**src/rtl/mips_pkg.sv**
```systemverilog
// Shared definitions for the MIPS core: the NOP encoding, the default reset PC
// and the fetch-stage state encoding.
package mips_pkg;

    localparam logic [31:0] NOP_INSTR        = 32'h0000_0000;
    localparam logic [31:0] DEFAULT_RESET_PC = 32'h0000_0000;

    typedef enum logic {
        RUN   = 1'b0,
        DRAIN = 1'b1
    } fetch_state_e;

    // Next sequential PC; wraps modulo 2^32 like the hardware adder.
    function automatic logic [31:0] pc_plus4(input logic [31:0] pc);
        return pc + 32'd4;
    endfunction

endpackage

```
**src/rtl/fetch_fifo.sv**
```systemverilog
// Synchronous FIFO used for the fetch tag queue and the instruction buffer.
// Flush empties it and overrides push/pop; push while full is allowed only with a pop.
module fetch_fifo #(
    parameter int WIDTH = 32,
    parameter int DEPTH = 2
) (
    input  logic                       clk,
    input  logic                       rst,
    input  logic                       flush,
    input  logic                       push,
    input  logic [WIDTH-1:0]           push_data,
    input  logic                       pop,
    output logic [WIDTH-1:0]           pop_data,
    output logic                       full,
    output logic                       empty,
    output logic [$clog2(DEPTH+1)-1:0] count
);

    localparam int PTR_W = (DEPTH > 1) ? $clog2(DEPTH) : 1;
    localparam int CNT_W = $clog2(DEPTH + 1);

    logic [WIDTH-1:0] mem_r [DEPTH];
    logic [PTR_W-1:0] wr_ptr_r;
    logic [PTR_W-1:0] rd_ptr_r;
    logic [CNT_W-1:0] count_r;
    logic             push_ok_s;
    logic             pop_ok_s;

    function automatic logic [PTR_W-1:0] ptr_inc(input logic [PTR_W-1:0] ptr);
        if (ptr == PTR_W'(DEPTH - 1)) begin
            return {PTR_W{1'b0}};
        end else begin
            return ptr + PTR_W'(1);
        end
    endfunction

    assign full      = (count_r == CNT_W'(DEPTH));
    assign empty     = (count_r == {CNT_W{1'b0}});
    assign count     = count_r;
    assign pop_data  = mem_r[rd_ptr_r];
    assign push_ok_s = push & (~full | pop);
    assign pop_ok_s  = pop & ~empty;

    // Pointer and occupancy bookkeeping.
    always_ff @(posedge clk) begin
        if (rst || flush) begin
            wr_ptr_r <= {PTR_W{1'b0}};
            rd_ptr_r <= {PTR_W{1'b0}};
            count_r  <= {CNT_W{1'b0}};
        end else begin
            if (push_ok_s) begin
                wr_ptr_r <= ptr_inc(wr_ptr_r);
            end
            if (pop_ok_s) begin
                rd_ptr_r <= ptr_inc(rd_ptr_r);
            end
            case ({push_ok_s, pop_ok_s})
                2'b10:   count_r <= count_r + CNT_W'(1);
                2'b01:   count_r <= count_r - CNT_W'(1);
                default: count_r <= count_r;
            endcase
        end
    end

    // Storage array; contents are don't-care while empty, so no reset.
    always_ff @(posedge clk) begin
        if (push_ok_s && !flush && !rst) begin
            mem_r[wr_ptr_r] <= push_data;
        end
    end

endmodule

```
**src/rtl/fetch_stage.sv**
```systemverilog
// Instruction-fetch stage: PC, in-order IMEM requests, response buffering, IF/ID register.
// Optional FETCH_PERF_CNT_EN adds the o_BubbleCnt bubble counter output.
module fetch_stage
    import mips_pkg::*;
#(
    parameter int                       ADDRESS_WIDTH   = 32,
    parameter int                       INSTR_WIDTH     = 32,
    parameter logic [ADDRESS_WIDTH-1:0] RESET_PC        = ADDRESS_WIDTH'(DEFAULT_RESET_PC),
    parameter int                       MAX_OUTSTANDING = 2,
    parameter int                       BUF_DEPTH       = 2
) (
    input  logic                     i_CLK,
    input  logic                     i_RST,
    input  logic                     i_StallF,
    input  logic                     i_StallD,
    input  logic                     i_FlushD,
    input  logic                     i_PCSrcD,
    input  logic [ADDRESS_WIDTH-1:0] i_PCNextD,
    output logic                     o_IMemReqValid,
    input  logic                     i_IMemReqReady,
    output logic [ADDRESS_WIDTH-1:0] o_IMemAddr,
    input  logic                     i_IMemRspValid,
    input  logic [INSTR_WIDTH-1:0]   i_IMemRspData,
    output logic [INSTR_WIDTH-1:0]   o_InstrD,
    output logic [ADDRESS_WIDTH-1:0] o_PCPlus4D,
    output logic                     o_ValidD,
`ifdef FETCH_PERF_CNT_EN
    output logic                     o_FetchBusy,
    output logic [31:0]              o_BubbleCnt
`else
    output logic                     o_FetchBusy
`endif
);

    localparam int OUT_W   = $clog2(MAX_OUTSTANDING + 1);
    localparam int BCNT_W  = $clog2(BUF_DEPTH + 1);
    localparam int SUM_W   = $clog2(MAX_OUTSTANDING + BUF_DEPTH + 1);
    localparam int ENTRY_W = INSTR_WIDTH + ADDRESS_WIDTH;

    logic [ADDRESS_WIDTH-1:0] pc_r;
    fetch_state_e             state_r;
    fetch_state_e             state_next_s;
    logic [OUT_W-1:0]         discard_r;
    logic [OUT_W-1:0]         discard_next_s;

    logic [INSTR_WIDTH-1:0]   ifid_instr_r;
    logic [ADDRESS_WIDTH-1:0] ifid_pcplus4_r;
    logic                     ifid_valid_r;
    logic [INSTR_WIDTH-1:0]   ifid_instr_next_s;
    logic [ADDRESS_WIDTH-1:0] ifid_pcplus4_next_s;
    logic                     ifid_valid_next_s;
    logic                     bubble_s;

    // Tag FIFO occupancy is the outstanding-request count.
    logic [ADDRESS_WIDTH-1:0] tag_head_s;
    logic                     tag_full_s;
    logic                     tag_empty_s;
    logic [OUT_W-1:0]         tag_count_s;

    logic [ENTRY_W-1:0]       buf_head_s;
    logic                     buf_full_s;
    logic                     buf_empty_s;
    logic [BCNT_W-1:0]        buf_count_s;
    logic                     buf_push_s;
    logic                     buf_pop_s;

    logic [SUM_W-1:0]         occupancy_s;
    logic                     req_valid_s;
    logic                     accept_s;
    logic                     rsp_s;
    logic                     drop_s;
    logic                     keep_s;
    logic                     bypass_s;

    // In-flight limits count discarded requests too, so the buffer can never overflow.
    assign occupancy_s = SUM_W'(tag_count_s) + SUM_W'(buf_count_s);
    assign req_valid_s = ~i_RST & ~i_StallF & ~i_PCSrcD & ~tag_full_s & ~buf_full_s
                       & (occupancy_s < SUM_W'(BUF_DEPTH));
    assign accept_s    = req_valid_s & i_IMemReqReady;

    // Responses with nothing outstanding (e.g. after reset) are ignored.
    assign rsp_s       = i_IMemRspValid & ~tag_empty_s & ~i_RST;
    assign drop_s      = rsp_s & (i_PCSrcD | (discard_r != {OUT_W{1'b0}}));
    assign keep_s      = rsp_s & ~drop_s;
    assign bypass_s    = keep_s & buf_empty_s & ~i_StallD & ~i_FlushD;
    assign buf_push_s  = keep_s & ~bypass_s;

    assign o_IMemReqValid = req_valid_s;
    assign o_IMemAddr     = pc_r;
    assign o_InstrD       = ifid_instr_r;
    assign o_PCPlus4D     = ifid_pcplus4_r;
    assign o_ValidD       = ifid_valid_r;
    assign o_FetchBusy    = ~tag_empty_s;

    fetch_fifo #(
        .WIDTH (ADDRESS_WIDTH),
        .DEPTH (MAX_OUTSTANDING)
    ) u_tag_fifo (
        .clk       (i_CLK),
        .rst       (i_RST),
        .flush     (1'b0),
        .push      (accept_s),
        .push_data (pc_r + ADDRESS_WIDTH'(4)),
        .pop       (rsp_s),
        .pop_data  (tag_head_s),
        .full      (tag_full_s),
        .empty     (tag_empty_s),
        .count     (tag_count_s)
    );

    fetch_fifo #(
        .WIDTH (ENTRY_W),
        .DEPTH (BUF_DEPTH)
    ) u_instr_buf (
        .clk       (i_CLK),
        .rst       (i_RST),
        .flush     (i_PCSrcD),
        .push      (buf_push_s),
        .push_data ({i_IMemRspData, tag_head_s}),
        .pop       (buf_pop_s),
        .pop_data  (buf_head_s),
        .full      (buf_full_s),
        .empty     (buf_empty_s),
        .count     (buf_count_s)
    );

    // Program counter: reset, redirect, then sequential advance on acceptance.
    always_ff @(posedge i_CLK) begin
        if (i_RST) begin
            pc_r <= RESET_PC;
        end else if (i_PCSrcD) begin
            pc_r <= i_PCNextD;
        end else if (accept_s) begin
            pc_r <= pc_r + ADDRESS_WIDTH'(4);
        end
    end

    // Drain state and stale-response counter registers.
    always_ff @(posedge i_CLK) begin
        if (i_RST) begin
            state_r   <= RUN;
            discard_r <= {OUT_W{1'b0}};
        end else begin
            state_r   <= state_next_s;
            discard_r <= discard_next_s;
        end
    end

    // A redirect marks every request still in flight after this cycle's response as stale.
    always_comb begin
        state_next_s   = state_r;
        discard_next_s = discard_r;
        if (i_PCSrcD) begin
            discard_next_s = tag_count_s - OUT_W'(rsp_s);
        end else if (drop_s) begin
            discard_next_s = discard_r - OUT_W'(1);
        end else begin
            discard_next_s = discard_r;
        end
        case (state_r)
            RUN: begin
                if (i_PCSrcD && (discard_next_s != {OUT_W{1'b0}})) begin
                    state_next_s = DRAIN;
                end else begin
                    state_next_s = RUN;
                end
            end
            DRAIN: begin
                if (discard_next_s == {OUT_W{1'b0}}) begin
                    state_next_s = RUN;
                end else begin
                    state_next_s = DRAIN;
                end
            end
            default: state_next_s = RUN;
        endcase
    end

    // IF/ID source select: stall, flush, buffer head, bypassed response, else bubble.
    always_comb begin
        ifid_instr_next_s   = ifid_instr_r;
        ifid_pcplus4_next_s = ifid_pcplus4_r;
        ifid_valid_next_s   = ifid_valid_r;
        buf_pop_s           = 1'b0;
        bubble_s            = 1'b0;
        if (i_StallD) begin
            ifid_valid_next_s = ifid_valid_r;
        end else if (i_FlushD) begin
            ifid_instr_next_s   = INSTR_WIDTH'(NOP_INSTR);
            ifid_pcplus4_next_s = {ADDRESS_WIDTH{1'b0}};
            ifid_valid_next_s   = 1'b0;
        end else if (!buf_empty_s) begin
            ifid_instr_next_s   = buf_head_s[ENTRY_W-1:ADDRESS_WIDTH];
            ifid_pcplus4_next_s = buf_head_s[ADDRESS_WIDTH-1:0];
            ifid_valid_next_s   = 1'b1;
            buf_pop_s           = 1'b1;
        end else if (bypass_s) begin
            ifid_instr_next_s   = i_IMemRspData;
            ifid_pcplus4_next_s = tag_head_s;
            ifid_valid_next_s   = 1'b1;
        end else begin
            ifid_instr_next_s   = INSTR_WIDTH'(NOP_INSTR);
            ifid_pcplus4_next_s = {ADDRESS_WIDTH{1'b0}};
            ifid_valid_next_s   = 1'b0;
            bubble_s            = 1'b1;
        end
    end

    // IF/ID pipeline register.
    always_ff @(posedge i_CLK) begin
        if (i_RST) begin
            ifid_instr_r   <= INSTR_WIDTH'(NOP_INSTR);
            ifid_pcplus4_r <= {ADDRESS_WIDTH{1'b0}};
            ifid_valid_r   <= 1'b0;
        end else begin
            ifid_instr_r   <= ifid_instr_next_s;
            ifid_pcplus4_r <= ifid_pcplus4_next_s;
            ifid_valid_r   <= ifid_valid_next_s;
        end
    end

`ifdef FETCH_PERF_CNT_EN
    logic [31:0] bubble_cnt_r;

    assign o_BubbleCnt = bubble_cnt_r;

    // Saturating count of starvation bubbles (stall/flush bubbles excluded).
    always_ff @(posedge i_CLK) begin
        if (i_RST) begin
            bubble_cnt_r <= 32'd0;
        end else if (bubble_s && (bubble_cnt_r != 32'hFFFF_FFFF)) begin
            bubble_cnt_r <= bubble_cnt_r + 32'd1;
        end
    end
`endif

endmodule

```
**config.mk**
```make
export PLATFORM = ihp-sg13g2
export DESIGN_NAME = fetch_stage
export DESIGN_NICKNAME = d
export VERILOG_FILES = /design/src/rtl/mips_pkg.sv /design/src/rtl/fetch_fifo.sv /design/src/rtl/fetch_stage.sv
export SDC_FILE = /design/constraint.sdc
export NUM_CORES = 1
export LEC_CHECK = 0
export BUFFER_PORTS_ARGS = -buffer_cell sg13g2_buf_2
export CORE_ASPECT_RATIO = 0.75
export CORE_MARGIN = 24
export CORE_UTILIZATION = 50
export CTS_CLUSTER_SIZE = 7
export DETAILED_ROUTE_END_ITERATION = 10
export PLACE_DENSITY = 0.72
export SLEW_MARGIN = 20
export SYNTH_ARGS = -nofsm -noshare
export SYNTH_HDL_FRONTEND = slang
export SYNTH_HIERARCHICAL = 1
export SYNTH_SLANG_ARGS = --single-unit
```
**constraint.sdc**
```tcl
create_clock -name i_CLK -period 2.55 [get_ports i_CLK]
set_input_delay 0.255 -clock i_CLK [delete_from_list [all_inputs] [get_ports i_CLK]]
set_output_delay 0.255 -clock i_CLK [all_outputs]
set_load 0.1 [all_outputs]
```
== Yosys cells after proc, flatten, opt, wreduce, memory -nomap -nowiden ==
Memories as Yosys holds them, arrays and structs flattened. A register that Yosys moved wholly into a read port is not among the register bits.
Cells that the tools add are included.

* Register bits after elaboration: 107
* Memory bits (writable): 192
* Input bits: 72
* Word-level logic and storage cells: 107
* Memories kept: 2

* Add/sub/neg operators: 12
* $lt $le $gt $ge: 1
* Equality and inequality tests: 6
* Muxes and demuxes: 30
* Bitwise operators: 32
* Reduce and logical (&&, ||, !) cells: 13

{| class="wikitable"
|+ Memory list
! name !! words !! width !! rd ports !! clocked after Yosys merged registers in !! write ports !! RTL line !! text
|-
| u_instr_buf.mem_r || 2 || 64 || 1 || 1 || 1 || fetch_fifo.sv:22 || <nowiki>logic [WIDTH-1:0] mem_r [DEPTH];</nowiki>
|-
| u_tag_fifo.mem_r || 2 || 32 || 1 || 1 || 1 || fetch_fifo.sv:22 ||
|}

{| class="wikitable"
|+ Operator list
! cell !! count
|-
| 32-bit two-way mux || 8
|-
| 32-bit by 3-bit adder with 32-bit output, second input constant || 1
|-
| 1-bit bitwise AND || 18
|-
| 1-bit two-way mux || 18
|-
| 1-bit inverter || 11
|-
| 2-bit nonzero test || 5
|-
| 2-bit == test, second input constant || 4
|-
| 2-bit case mux with 2 select lines || 2
|-
| 2-bit by 1-bit subtractor with 2-bit output, second input constant || 3
|-
| 1-bit adder, second input constant || 4
|-
| 2-bit by 1-bit adder with 2-bit output, second input constant || 2
|-
| 2-bit by 1-bit == test with 1-bit output, second input constant || 2
|-
| 2-bit logical NOT || 2
|-
| 2-bit two-way mux || 2
|-
| 2-bit by 2-bit adder with 3-bit output || 1
|-
| 1-bit logical AND || 3
|-
| 3-bit by 2-bit < comparator with 1-bit output, second input constant || 1
|-
| 1-bit bitwise OR || 3
|-
| 1-bit logical NOT || 2
|-
| 2-bit by 1-bit subtractor with 2-bit output || 1
|-
| 1-bit logical OR || 1
|}

== Logic depth before layout (Yosys ltp) ==
Gate-level depths: netlist (run 1).

* Depth after elaboration: 17
* Mapped depth: 14

== By module ==
The synthesis (run 1) kept the hierarchy.

{| class="wikitable"
|+ By module, submodules not included
! module !! times used !! cells an instance !! area each (µm²)
|-
| fetch_fifo (u_instr_buf) || 1 || 376 || 10850.1
|-
| fetch_stage || 1 || 666 || 10572.7
|-
| fetch_fifo (u_tag_fifo) || 1 || 203 || 5631.9
|}

== Least setup slack after synthesis (run 1) ==
Ideal clock, no wire load.

* Kind: reg-to-reg
* From: register u_tag_fifo.count_r[1] (netlist: u_tag_fifo/count[1])
* To: memory u_instr_buf/mem_r[0][0] (netlist bit)
* Setup time: 0.118 ns
* Arrival: 1.845 ns
* Data required time: 2.432 ns
* Slack: 0.587 ns
* Cell stages (with the launch flop): 12
* Cells stage by stage: dfrbpq_1 > nor2_1 > inv_1 > nand4_1 > nor3_1 > and2_1 > o21ai_1 > or4_1 > buf_8 > buf_16 > buf_16 > mux2_1

* Longest elaborated chain between the ends: 17

{| class="wikitable"
|+ Ends and longest elaborated chain
! element !! RTL line !! text
|-
| start: declaration || fetch_fifo.sv:25 || <nowiki>logic [CNT_W-1:0] count_r;</nowiki>
|-
| start signal: assignment || fetch_fifo.sv:49 || <nowiki>count_r <= {CNT_W{1'b0}};</nowiki>
|-
| start signal: assignment || fetch_fifo.sv:58 || <nowiki>2'b10: count_r <= count_r + CNT_W'(1);</nowiki>
|-
| start signal: assignment || fetch_fifo.sv:59 || <nowiki>2'b01: count_r <= count_r - CNT_W'(1);</nowiki>
|-
| 2-bit logical NOT * || fetch_fifo.sv:38 || <nowiki>assign empty = (count_r == {CNT_W{1'b0}});</nowiki>
|-
| via tag_empty_s || fetch_stage.sv:57 || <nowiki>logic tag_empty_s;</nowiki>
|-
| 1-bit inverter * || n/a ||
|-
| via o_FetchBusy || fetch_stage.sv:31 || <nowiki>output logic o_FetchBusy</nowiki>
|-
| 1-bit bitwise AND * (2 in a row) || fetch_stage.sv:82 || <nowiki>assign rsp_s = i_IMemRspValid & ~tag_empty_s & ~i_RST;</nowiki>
|-
| 1-bit bitwise AND || fetch_stage.sv:83 || <nowiki>assign drop_s = rsp_s & (i_PCSrcD | (discard_r != {OUT_W{1'b0}}));</nowiki>
|-
| 1-bit inverter || fetch_stage.sv:84 || <nowiki>assign keep_s = rsp_s & ~drop_s;</nowiki>
|-
| 1-bit bitwise AND * || fetch_stage.sv:84 ||
|-
| 1-bit bitwise AND (3 in a row) || fetch_stage.sv:85 || <nowiki>assign bypass_s = keep_s & buf_empty_s & ~i_StallD & ~i_FlushD;</nowiki>
|-
| 1-bit inverter || fetch_stage.sv:86 || <nowiki>assign buf_push_s = keep_s & ~bypass_s;</nowiki>
|-
| 1-bit bitwise AND * || fetch_stage.sv:86 ||
|-
| via buf_push_s || fetch_stage.sv:64 || <nowiki>logic buf_push_s;</nowiki>
|-
| 1-bit bitwise AND * || fetch_fifo.sv:41 || <nowiki>assign push_ok_s = push & (~full | pop);</nowiki>
|-
| 1-bit logical AND * (2 in a row) || fetch_fifo.sv:67 || <nowiki>if (push_ok_s && !flush && !rst) begin</nowiki>
|-
| 1-bit two-way mux * || fetch_fifo.sv:67 ||
|-
| 1-bit two-way mux (not written as such) * || fetch_fifo.sv:68 || <nowiki>mem_r[wr_ptr_r] <= push_data;</nowiki>
|-
| end: declaration || fetch_fifo.sv:22 ||
|}

The timed path passes the listed nets; every way through them passes the cells marked *.

== Worst setup path after layout (run 1) ==
* From: register u_tag_fifo.count_r[1] (netlist: u_tag_fifo/count[1])
* To: memory u_instr_buf/mem_r[1][22] (netlist bit)

* Longest elaborated chain between the ends: 17

{| class="wikitable"
|+ Ends and longest elaborated chain
! element !! RTL line
|-
| 2-bit logical NOT * || fetch_fifo.sv:38
|-
| via tag_empty_s || fetch_stage.sv:57
|-
| 1-bit inverter * || fetch_stage.sv:82
|-
| 1-bit bitwise AND * (2 in a row) || fetch_stage.sv:82
|-
| 1-bit bitwise AND || fetch_stage.sv:83
|-
| 1-bit inverter || fetch_stage.sv:84
|-
| 1-bit bitwise AND * || fetch_stage.sv:84
|-
| 1-bit bitwise AND (3 in a row) || fetch_stage.sv:85
|-
| 1-bit inverter || fetch_stage.sv:86
|-
| 1-bit bitwise AND * || fetch_stage.sv:86
|-
| via buf_push_s || fetch_stage.sv:64
|-
| 1-bit bitwise AND * || fetch_fifo.sv:41
|-
| 1-bit logical AND * (2 in a row) || fetch_fifo.sv:67
|-
| 1-bit two-way mux * || fetch_fifo.sv:67
|-
| 1-bit two-way mux (not written as such) * || fetch_fifo.sv:68
|}

Marks and branches as above.

==> results of run 1 <==
## Yosys cell counts
cell / number / area, um2
mux2_2: 8 / 160
or2_1: 4 / 36.3
dfrbpq_1: 301 / 14700
a22oi_1: 91 / 987
or3_1: 1 / 12.7
o21ai_1: 27 / 245
nor2_2: 3 / 32.7
nand3_1: 18 / 163
nor4_2: 8 / 174
and3_2: 1 / 12.7
and2_1: 16 / 145
nand2b_2: 1 / 14.5
nor2b_1: 9 / 81.6
xor2_1: 13 / 189
mux2_1: 286 / 5190
a221oi_1: 3 / 43.5
nor3_1: 13 / 118
nand2_1: 92 / 668
xnor2_1: 20 / 290
buf_16: 11 / 499
nor4_1: 6 / 65.3
buf_4: 9 / 131
nand3b_1: 1 / 12.7
tiehi: 3 / 21.8
inv_4: 1 / 10.9
nand2b_1: 9 / 81.6
buf_8: 28 / 660
a21oi_1: 107 / 971
nand2_2: 1 / 10.9
buf_1: 49 / 356
or4_1: 5 / 72.6
and4_1: 3 / 43.5
nor2_1: 41 / 298
buf_2: 15 / 136
and3_1: 5 / 63.5
nand4_1: 15 / 163
inv_2: 1 / 7.26
inv_1: 16 / 87.1
tielo: 1 / 7.26
nor3_2: 3 / 49.0
## cell families (layout without fill, tap and decap cells)
| kind of cell | count (synthesis) | count (layout) | synth area share [%] |
|---|---|---|---|
| flops | 301 | 301 | 54.5 |
| compound gates | 228 | 228 | 8.30 |
| buf+inv | 130 | 375 | 6.97 |
| mux | 294 | 294 | 19.8 |
| simple gates | 255 | 255 | 8.57 |
| xor+xnor | 33 | 33 | 1.77 |
| other cells | 4 | 305 | 0.107 |
## registers in the layout, summed over array words and instances, names as in the netlist, named ones only
name	flops
o_PCPlus4D	32
u_instr_buf/rd_ptr_r	1
o_ValidD	1
u_tag_fifo/wr_ptr_r	1
o_IMemAddr	32
discard_r	2
u_tag_fifo/mem_r	64
u_instr_buf/wr_ptr_r	1
o_InstrD	32
u_instr_buf/count	2
u_tag_fifo/rd_ptr_r	1
u_tag_fifo/count	2
u_instr_buf/mem_r	128
## metal layers
layer	share of wire (%)	global-route usage, %	vias up
Metal5	0	0	-
Metal4	1.4	0.0216	0
Metal3	49	15.0	139
Metal2	50	19.1	4629
Metal1	-	-	5469
## final timing paths
path,start,endpoint,slack (ps),cells after the start
max,u_tag_fifo/count[1],u_instr_buf/mem_r[1][22],530,10
min,i_RST,o_InstrD[5],100,2
max reg2reg,u_tag_fifo/count[1],u_instr_buf/mem_r[1][22],530,10
min reg2reg,u_tag_fifo/mem_r[0][11],u_tag_fifo/mem_r[0][11],310,1
## power breakdown
part / total, mW / switching [mW] / internal [mW]
clock network: 4.41 / 1.44 / 2.97
registers: 6.56 / 0.0505 / 6.51
logic: 0.463 / 0.322 / 0.141
## area by class of cell
class	count	area share, %
clock buffers	57	7.38
inverters	18	0.325
multi-input cells	810	32.1
flip-flops and latches	301	45.5
tie cells	305	6.84
repair buffers	300	7.82
## stage by stage
| step | worst slack [ps] | hold slack (ps) |
|---|---|---|
| 3_5_place_dp | 457 | 309 |
| 5_1_grt | 363 | 70.0 |
| 4_1_cts | 503 | 72.2 |
| 6_report | 530 | 95.5 |
| 3_3_place_gp | 522 | 308 |
| 2_1_floorplan | 587 | 299 |
==> impl_metrics.csv, run 1 <==
group,metric,value,unit
setup_path,cp_num_buf_inv,3,
sta,clock.fmax,495,MHz
logic_synthesis,netlist_area,27100,um2
place,place_area,30000,um2
drt,totalWireLength,51.5,mm
clocking,worstSkewPairLatency,330,ps
cells_and_area,n_fill_cell,2626,
clocking,root_buffer,"buf_8",
drt,dr.pass1.iters,5,
sta,drv_fanout,0,
setup_path,cp-start-kind,"flop",
cells_and_area,diodes,0,
clocking,cts_buffers,52,
logic_synthesis,synth_warnings,5,
drt,wl_metal4,714,um
drt,dr.first_iter.drc_count,453,
cells_and_area,final_cell_mix,"dfrbpq_1 (301), tiehi (301), mux2_1 (286)",
drt,via_per_inst,5.72,
pwr,totalPowerFinal,11.4,mW
setup_path,crit_type,"flop to flop",
logic_synthesis,ys_seq_area_share,54.5,%
pwr,max-vdd-ir-drop,6810,uV
setup_path,required,2750,ps
clocking,cts_hold_buf,0,
setup_path,max_stage_delay,360,ps
drt,num_vias,10237,
clocking,cts.sinks,301,
sta,rsz0062_at_grt,"no",
sta,worst_pin_slew,458,ps
drt,wl_metal2,25.8,mm
cells_and_area,seq_area,14700,um2
cells_and_area,fin_cells,1791,
clocking,cts.repair.resized,0,
place,dp_cells,1734,
cells_and_area,multi_input_area,10400,um2
global_routing,grt_max_degree,9,
clocking,cts_tree,"done",
cells_and_area,fin_util,61.4,%
die,core,52700,um2
sta,slew_violations,0,
setup_path,end_kind,"flop",
global_routing,grt_overflow,0,
die,rows,52,
sta,period_needed,2020,ps
sta,finClkSkew,13.8,ps
global_routing,antenna_found_initial,0,
pwr,p_leak,1470,nW
clocking,htree_levels,3,
sta,timing.final.crit_share,79.2,%
drt,remaining_drc_errors,0,
die,io_pins,171,
cells_and_area,drive_gt1_share,14.7,%
sta,slew_headroom,81.7,%
setup_path,crit_fanout,7,
clocking,clk_pin_slew_worst_paths,30,ps
status,status,"completed",
die,die_x,317,um
logic_synthesis,synth-seq-cells,301,
die,dieArea,79000,um2
clocking,postCtsSetupBuffers,0,
logic_synthesis,ys_types,40,
place,io_buffer_count,170,
setup_path,crit_slowest_cell,"nor2_1",
sta,hold_viol_final,0,
drt,wl_metal3,25.0,mm
sta,setup_tns,0,ps
die,start_util,51.3,%
run,max_cap_viol_count,0,
setup_path,crit_family,"simple AND/OR/NAND/NOR gates",
cells_and_area,nNetsFinal,1860,
cells_and_area,design_area,32400,um2
die,die_h,249,um
setup_path,crit_path_cell_trace,"nor2_1, inv_1, nand4_1, nor3_1, and2_1, o21ai_1, nor2_1, buf_8, buf_1, mux2_1",
global_routing,grt_pass1_vias,11194,
cells_and_area,area_growth,19.7,%
hold_path,hp-class,"input port to flop",
setup_path,arrival,2220,ps
die,tap_cells,0,
setup_path,cpMostUsedCell,"nor2_1",
clocking,clockBufferDepth,3,
place,dp_hpwl,40.7,mm
logic_synthesis,syn_area_per_cell,21.7,um2
global_routing,grt_use_total,8.44,%
drt,final_antenna_net_count,0,
sta,setup_viol_count_final,0,
global_routing,grt_pass1_wl,78.4,mm
pwr,cellPowerDensity,353,nW/um2
place,gp_congestion,0.509,
logic_synthesis,synth_cells,1245,
drt,post_drt_wl_per_cell,28.8,um
No activity file was read; power rests on OpenSTA's default activity.
==> run 2, diff against run 1 <==
--- a/config.mk
+++ b/config.mk
@@ -11,7 +11,7 @@
 export CORE_UTILIZATION = 50
 export CTS_CLUSTER_SIZE = 7
 export DETAILED_ROUTE_END_ITERATION = 10
-export PLACE_DENSITY = 0.72
+export PLACE_DENSITY = 0.74
 export SLEW_MARGIN = 20
 export SYNTH_ARGS = -nofsm -noshare
 export SYNTH_HDL_FRONTEND = slang
==> constraint.sdc (replaced) <==
create_clock -name i_CLK -period 1.7 [get_ports i_CLK]
set_input_delay 0.17 -clock i_CLK [delete_from_list [all_inputs] [get_ports i_CLK]]
set_output_delay 0.17 -clock i_CLK [all_outputs]
set_load 0.1 [all_outputs]
==> run 2 against run 1 <==
Compared with the run above:
- combinational power rose by 55%
- die area did not move
- count of clock-buffer cells in the layout rose by 10
- critical endpoint is now u_instr_buf/mem_r[0][16]
- worst setup slack got worse by 450 ps
- critical path type unchanged
- cell area rose by 2.3%
- clock skew fell by 3.9 ps
- highest routed layer is now Metal5
==> impl_metrics.csv, run 2 (same netlist as run 1, synthesis figures left out) <==
group,metric,value,unit
clocking,worstSkewPairLatency,320,ps
sta,period_needed,1620,ps
cells_and_area,nNetsFinal,1899,
drt,post_drt_wl_per_cell,28.4,um
drt,final_antenna_net_count,0,
pwr,p_leak,1450,nW
clocking,root_buffer,"buf_8",
drt,dr.pass1.iters,4,
setup_path,cp-start-kind,"flop",
setup_path,crit_family,"simple AND/OR/NAND/NOR gates",
clocking,clockBufferDepth,3,
setup_path,max_stage_delay,280,ps
cells_and_area,reg_top3,"u_instr_buf/mem_r x128, u_tag_fifo/mem_r x64",
global_routing,antenna_found_initial,0,
sta,timing.final.crit_share,95.4,%
cells_and_area,final_common_cell,"tiehi",
place,dp_hpwl,41.1,mm
setup_path,rrSetupSlack,80,ps
drt,totalWireLength,52.2,mm
clocking,htree_levels,3,
run,max_cap_viol_count,0,
global_routing,grt_overflow,0,
place,io_buffer_count,170,
sta,drv_fanout,0,
hold_path,hp-class,"input port to flop",
clocking,cts_tree,"done",
sta,worst_pin_slew,316,ps
die,io_pins,171,
pwr,cellPowerDensity,521,nW/um2
die,die_x,317,um
drt,dr.first_iter.drc_count,437,
global_routing,grt_max_degree,9,
die,core,52700,um2
setup_path,crit_slowest_cell,"or4_2",
sta,clock.fmax,616,MHz
clocking,cts_hold_buf,0,
die,tap_cells,0,
global_routing,grt_pass1_vias,11199,
status,status,"completed",
setup_path,crit_path_cell_trace,"nor2_2, inv_4, nand4_1, nor3_1, and2_2, o21ai_1, or4_2, buf_8, buf_8, buf_8, mux2_1",
die,dieArea,79000,um2
die,die_h,249,um
setup_path,cpMostUsedCell,"buf_8",
pwr,totalPowerFinal,17.3,mW
cells_and_area,top_register,"u_instr_buf/mem_r",
pwr,max-vdd-ir-drop,8200,uV
setup_path,end_kind,"flop",
cells_and_area,fin_util,62.8,%
setup_path,cp_num_buf_inv,4,
cells_and_area,drive_gt1_share,16.8,%
drt,via_per_inst,5.68,
sta,hold_viol_final,0,
sta,setup_viol_count_final,0,
cells_and_area,largest_reg_flops,128,
sta,slew_headroom,87.4,%
cells_and_area,final_cell_mix,"tiehi (301), dfrbpq_1 (295), mux2_1 (286)",
cells_and_area,area_growth,22.4,%
setup_path,required,1900,ps
drt,num_vias,10448,
sta,slew_violations,0,
cells_and_area,diodes,0,
place,gp_congestion,0.516,
cells_and_area,n_fill_cell,2558,
sta,whs,33.1,ps
drt,remaining_drc_errors,0,
place,post-place-ws,-191,ps
setup_path,crit_fanout,8,
sta,finClkSkew,9.95,ps
clocking,cts.sinks,301,
clocking,clk_pin_slew_worst_paths,30,ps
global_routing,grt_pass1_wl,79.4,mm
setup_path,crit_type,"flop to flop",
clocking,cts_buffers,52,
global_routing,grt_use_total,8.51,%
die,rows,52,
setup_path,arrival,1820,ps
die,start_util,51.3,%
sta,fin_ws,77.8,ps
[run 2: cell type report]
class	count	area [um2]	area share, %
flip-flops and latches	301	14800	44.6
multi-input cells	810	10400	31.4
inverters	18	111	0.334
repair buffers	339	3170	9.57
clock buffers	67	2460	7.43
tie cells	305	2210	6.68
[run 2: per-layer routing]
| metal | global-route usage [%] | part of all wire [%] | wire length (um) |
|---|---|---|---|
| Metal3 | 15.2 | 48 | 25200 |
| Metal4 | 0 | 1.3 | 660 |
| Metal2 | 19.2 | 51 | 26400 |
| Metal5 | 0 | 0.023 | 12 |
[run 2: metrics by stage]
| stage | cell area, um2 | setup TNS [ps] | cells |
|---|---|---|---|
| 2_1_floorplan | 29300 | 0 | 1546 |
| 3_3_place_gp | 30500 | 0 | 1762 |
| 3_5_place_dp | 30500 | -1410 | 1763 |
| 4_1_cts | 33000 | 0 | 1832 |
| 5_1_grt | 33100 | -9.10 | 1840 |
| 6_report | 33100 | 0 | 1840 |
[run 2: path summary, 6_finish.rpt]
check,cells after the start,startpoint,to
max,11,u_tag_fifo/count[1],u_instr_buf/mem_r[0][16]
min,2,i_PCSrcD,u_instr_buf/count[1]
max reg2reg,11,u_tag_fifo/count[1],u_instr_buf/mem_r[0][16]
min reg2reg,1,u_tag_fifo/mem_r[0][11],u_tag_fifo/mem_r[0][11]
[run 2: repair_timing]
action | 4_1_cts | 5_1_grt
endpoints found under the setup margin | 9 | 117
pin swaps | 2 | 7
cloned | 0 | 0
resized for setup | 1 | 12
setup buffers | 2 | 8
[run 2: where the power goes]
part	internal [mW]	switching, mW
Combinational	0.219	0.499
Clock	4.53	2.17
Sequential	9.77	0.0663
Total	14.5	2.74
==> run 3, diff against run 2 <==
--- a/config.mk
+++ b/config.mk
@@ -11,7 +11,8 @@
 export CORE_UTILIZATION = 50
 export CTS_CLUSTER_SIZE = 7
 export DETAILED_ROUTE_END_ITERATION = 10
-export PLACE_DENSITY = 0.74
+export MAX_ROUTING_LAYER = Metal4
+export PLACE_DENSITY_LB_ADDON = 0.12
 export SLEW_MARGIN = 20
 export SYNTH_ARGS = -nofsm -noshare
 export SYNTH_HDL_FRONTEND = slang
==> run 3 against run 2 <==
Compared with the run above:
- fmax shrank 0.27%
- core utilization about the same
- final cell count up 0.65%
- die area unchanged
- sequential share of layout area about the same
- largest cell class unchanged
- largest power group unchanged
==> impl_metrics.csv, run 3 (same netlist as run 1, synthesis figures left out) <==
group,metric,value,unit
status,status,"completed",
sta,hold_viol_final,0,
die,die_x,317,um
setup_path,crit_path_cell_trace,"nor2_2, inv_4, nand4_1, nor3_1, and2_2, o21ai_1, buf_1, nor2_1, buf_8, buf_1, mux2_1",
drt,num_vias,10275,
global_routing,grt_max_degree,9,
cells_and_area,final_cell_mix,"tiehi (301), dfrbpq_1 (295), mux2_1 (286)",
place,io_buffer_count,170,
hold_path,hp-class,"input port to flop",
run,max_cap_viol_count,0,
die,dieArea,79000,um2
clocking,cts_tree,"done",
global_routing,grt_use_total,11.7,%
cells_and_area,nNetsFinal,1912,
global_routing,grt_overflow,0,
global_routing,metal3_usage,15.5,%
setup_path,max_stage_delay,220,ps
clocking,root_buffer,"buf_8",
sta,timing.final.crit_share,95.7,%
die,core,52700,um2
clocking,worstSkewPairLatency,320,ps
cells_and_area,reg_top3,"u_instr_buf/mem_r x128, u_tag_fifo/mem_r x64",
sta,drv_fanout,0,
place,dp_hpwl,40.9,mm
cells_and_area,drive_gt1_share,16.4,%
die,rows,52,
global_routing,grt_pass1_wl,77.9,mm
cells_and_area,fin_util,62.8,%
place,dp_cells,1780,
sta,clock.fmax,615,MHz
drt,final_antenna_net_count,0,
sta,finClkSkew,10.5,ps
place,place_area,30600,um2
cells_and_area,fin_cells,1852,
pwr,p_leak,1430,nW
pwr,max-vdd-ir-drop,8150,uV
place,post-place-ws,-3.75,ps
sta,period_needed,1630,ps
global_routing,globalRoutemetal2Util,18.5,%
setup_path,end_kind,"flop",
place,gp_congestion,0.639,
die,die_h,249,um
sta,slew_violations,0,
sta,rsz0062_at_grt,"yes",
drt,via_per_inst,5.55,
setup_path,arrival,1830,ps
sta,setup_viol_count_final,0,
clocking,clockBufferDepth,3,
sta,worst_pin_slew,277,ps
setup_path,crit_family,"simple AND/OR/NAND/NOR gates",
clocking,cts_buffers,52,
die,io_pins,171,
global_routing,grt_busiest_layer,"Metal2",
clocking,cts.sinks,301,
cells_and_area,diodes,0,
cells_and_area,top_register,"u_instr_buf/mem_r",
cells_and_area,area_growth,22.4,%
drt,dr.first_iter.drc_count,420,
setup_path,crit_type,"flop to flop",
sta,whs,36.4,ps
setup_path,cp_num_buf_inv,4,
clocking,htree_levels,3,
setup_path,required,1900,ps
setup_path,cp-start-kind,"flop",
cells_and_area,final_common_cell,"tiehi",
drt,totalWireLength,51.9,mm
global_routing,use_metal4,0,%
sta,fin_ws,73.3,ps
sta,slew_headroom,88.9,%
pwr,cellPowerDensity,522,nW/um2
global_routing,grt_pass1_vias,11368,
pwr,totalPowerFinal,17.3,mW
clocking,clk_pin_slew_worst_paths,30,ps
setup_path,crit_slowest_cell,"buf_1",
sta,setup_tns,0,ps
setup_path,rrSetupSlack,70,ps
cells_and_area,design_area,33100,um2
setup_path,cpMostUsedCell,"buf_1",
die,tap_cells,0,
setup_path,crit_fanout,8,
die,start_util,51.3,%
drt,remaining_drc_errors,0,
drt,post_drt_wl_per_cell,28.0,um
global_routing,antenna_found_initial,0,
drt,dr.pass1.iters,7,
cells_and_area,largest_reg_flops,128,
## run 3: cell types whose count changed in the layout (fill, tap and decap cells not counted), sizes merged
cell | previous run | this run
buf | 406 | 415
dlygate4sd3 | 0 | 3
## run 3: area by class of cell
class / count / area, um2
flip-flops and latches: 301 / 14800
fillers: 2602 / 19600
inverters: 18 / 111
multi-input cells: 810 / 10400
repair buffers: 352 / 3190
clock buffers: 66 / 2450
tie cells: 305 / 2210
## run 3: path summary, 6_finish.rpt
path,end,startpoint,cells after the start
worst max-delay path,u_instr_buf/mem_r[1][1],u_tag_fifo/count[1],11
worst min-delay path,o_InstrD[5],i_IMemRspData[5],3
worst max register to register,u_instr_buf/mem_r[1][1],u_tag_fifo/count[1],11
worst min register to register,u_instr_buf/mem_r[1][19],u_instr_buf/mem_r[1][19],1
## run 3: metal layers
metal	vias up	routed length, um
Metal5	-	0
Metal4	0	305
Metal3	84	25700
Metal2	4604	25900
Metal1	5587	-
## run 3: what timing repair did
action	4_1_cts	5_1_grt
gates cloned	0	0
pin swaps	1	3
hold endpoints to repair	1	0
setup endpoints to repair	17	114
resized for setup	2	14
setup buffers	1	2
hold buffers	3	0
## run 3: report_power, final
group	switching (mW)	internal (mW)
Combinational	0.503	0.223
Sequential	0.0644	9.77
Clock	2.19	4.52
## run 3: worst min-delay path, cell delays in order
cell	delay, ps
buf_2	70
nand2_1	30
a21oi_1	50
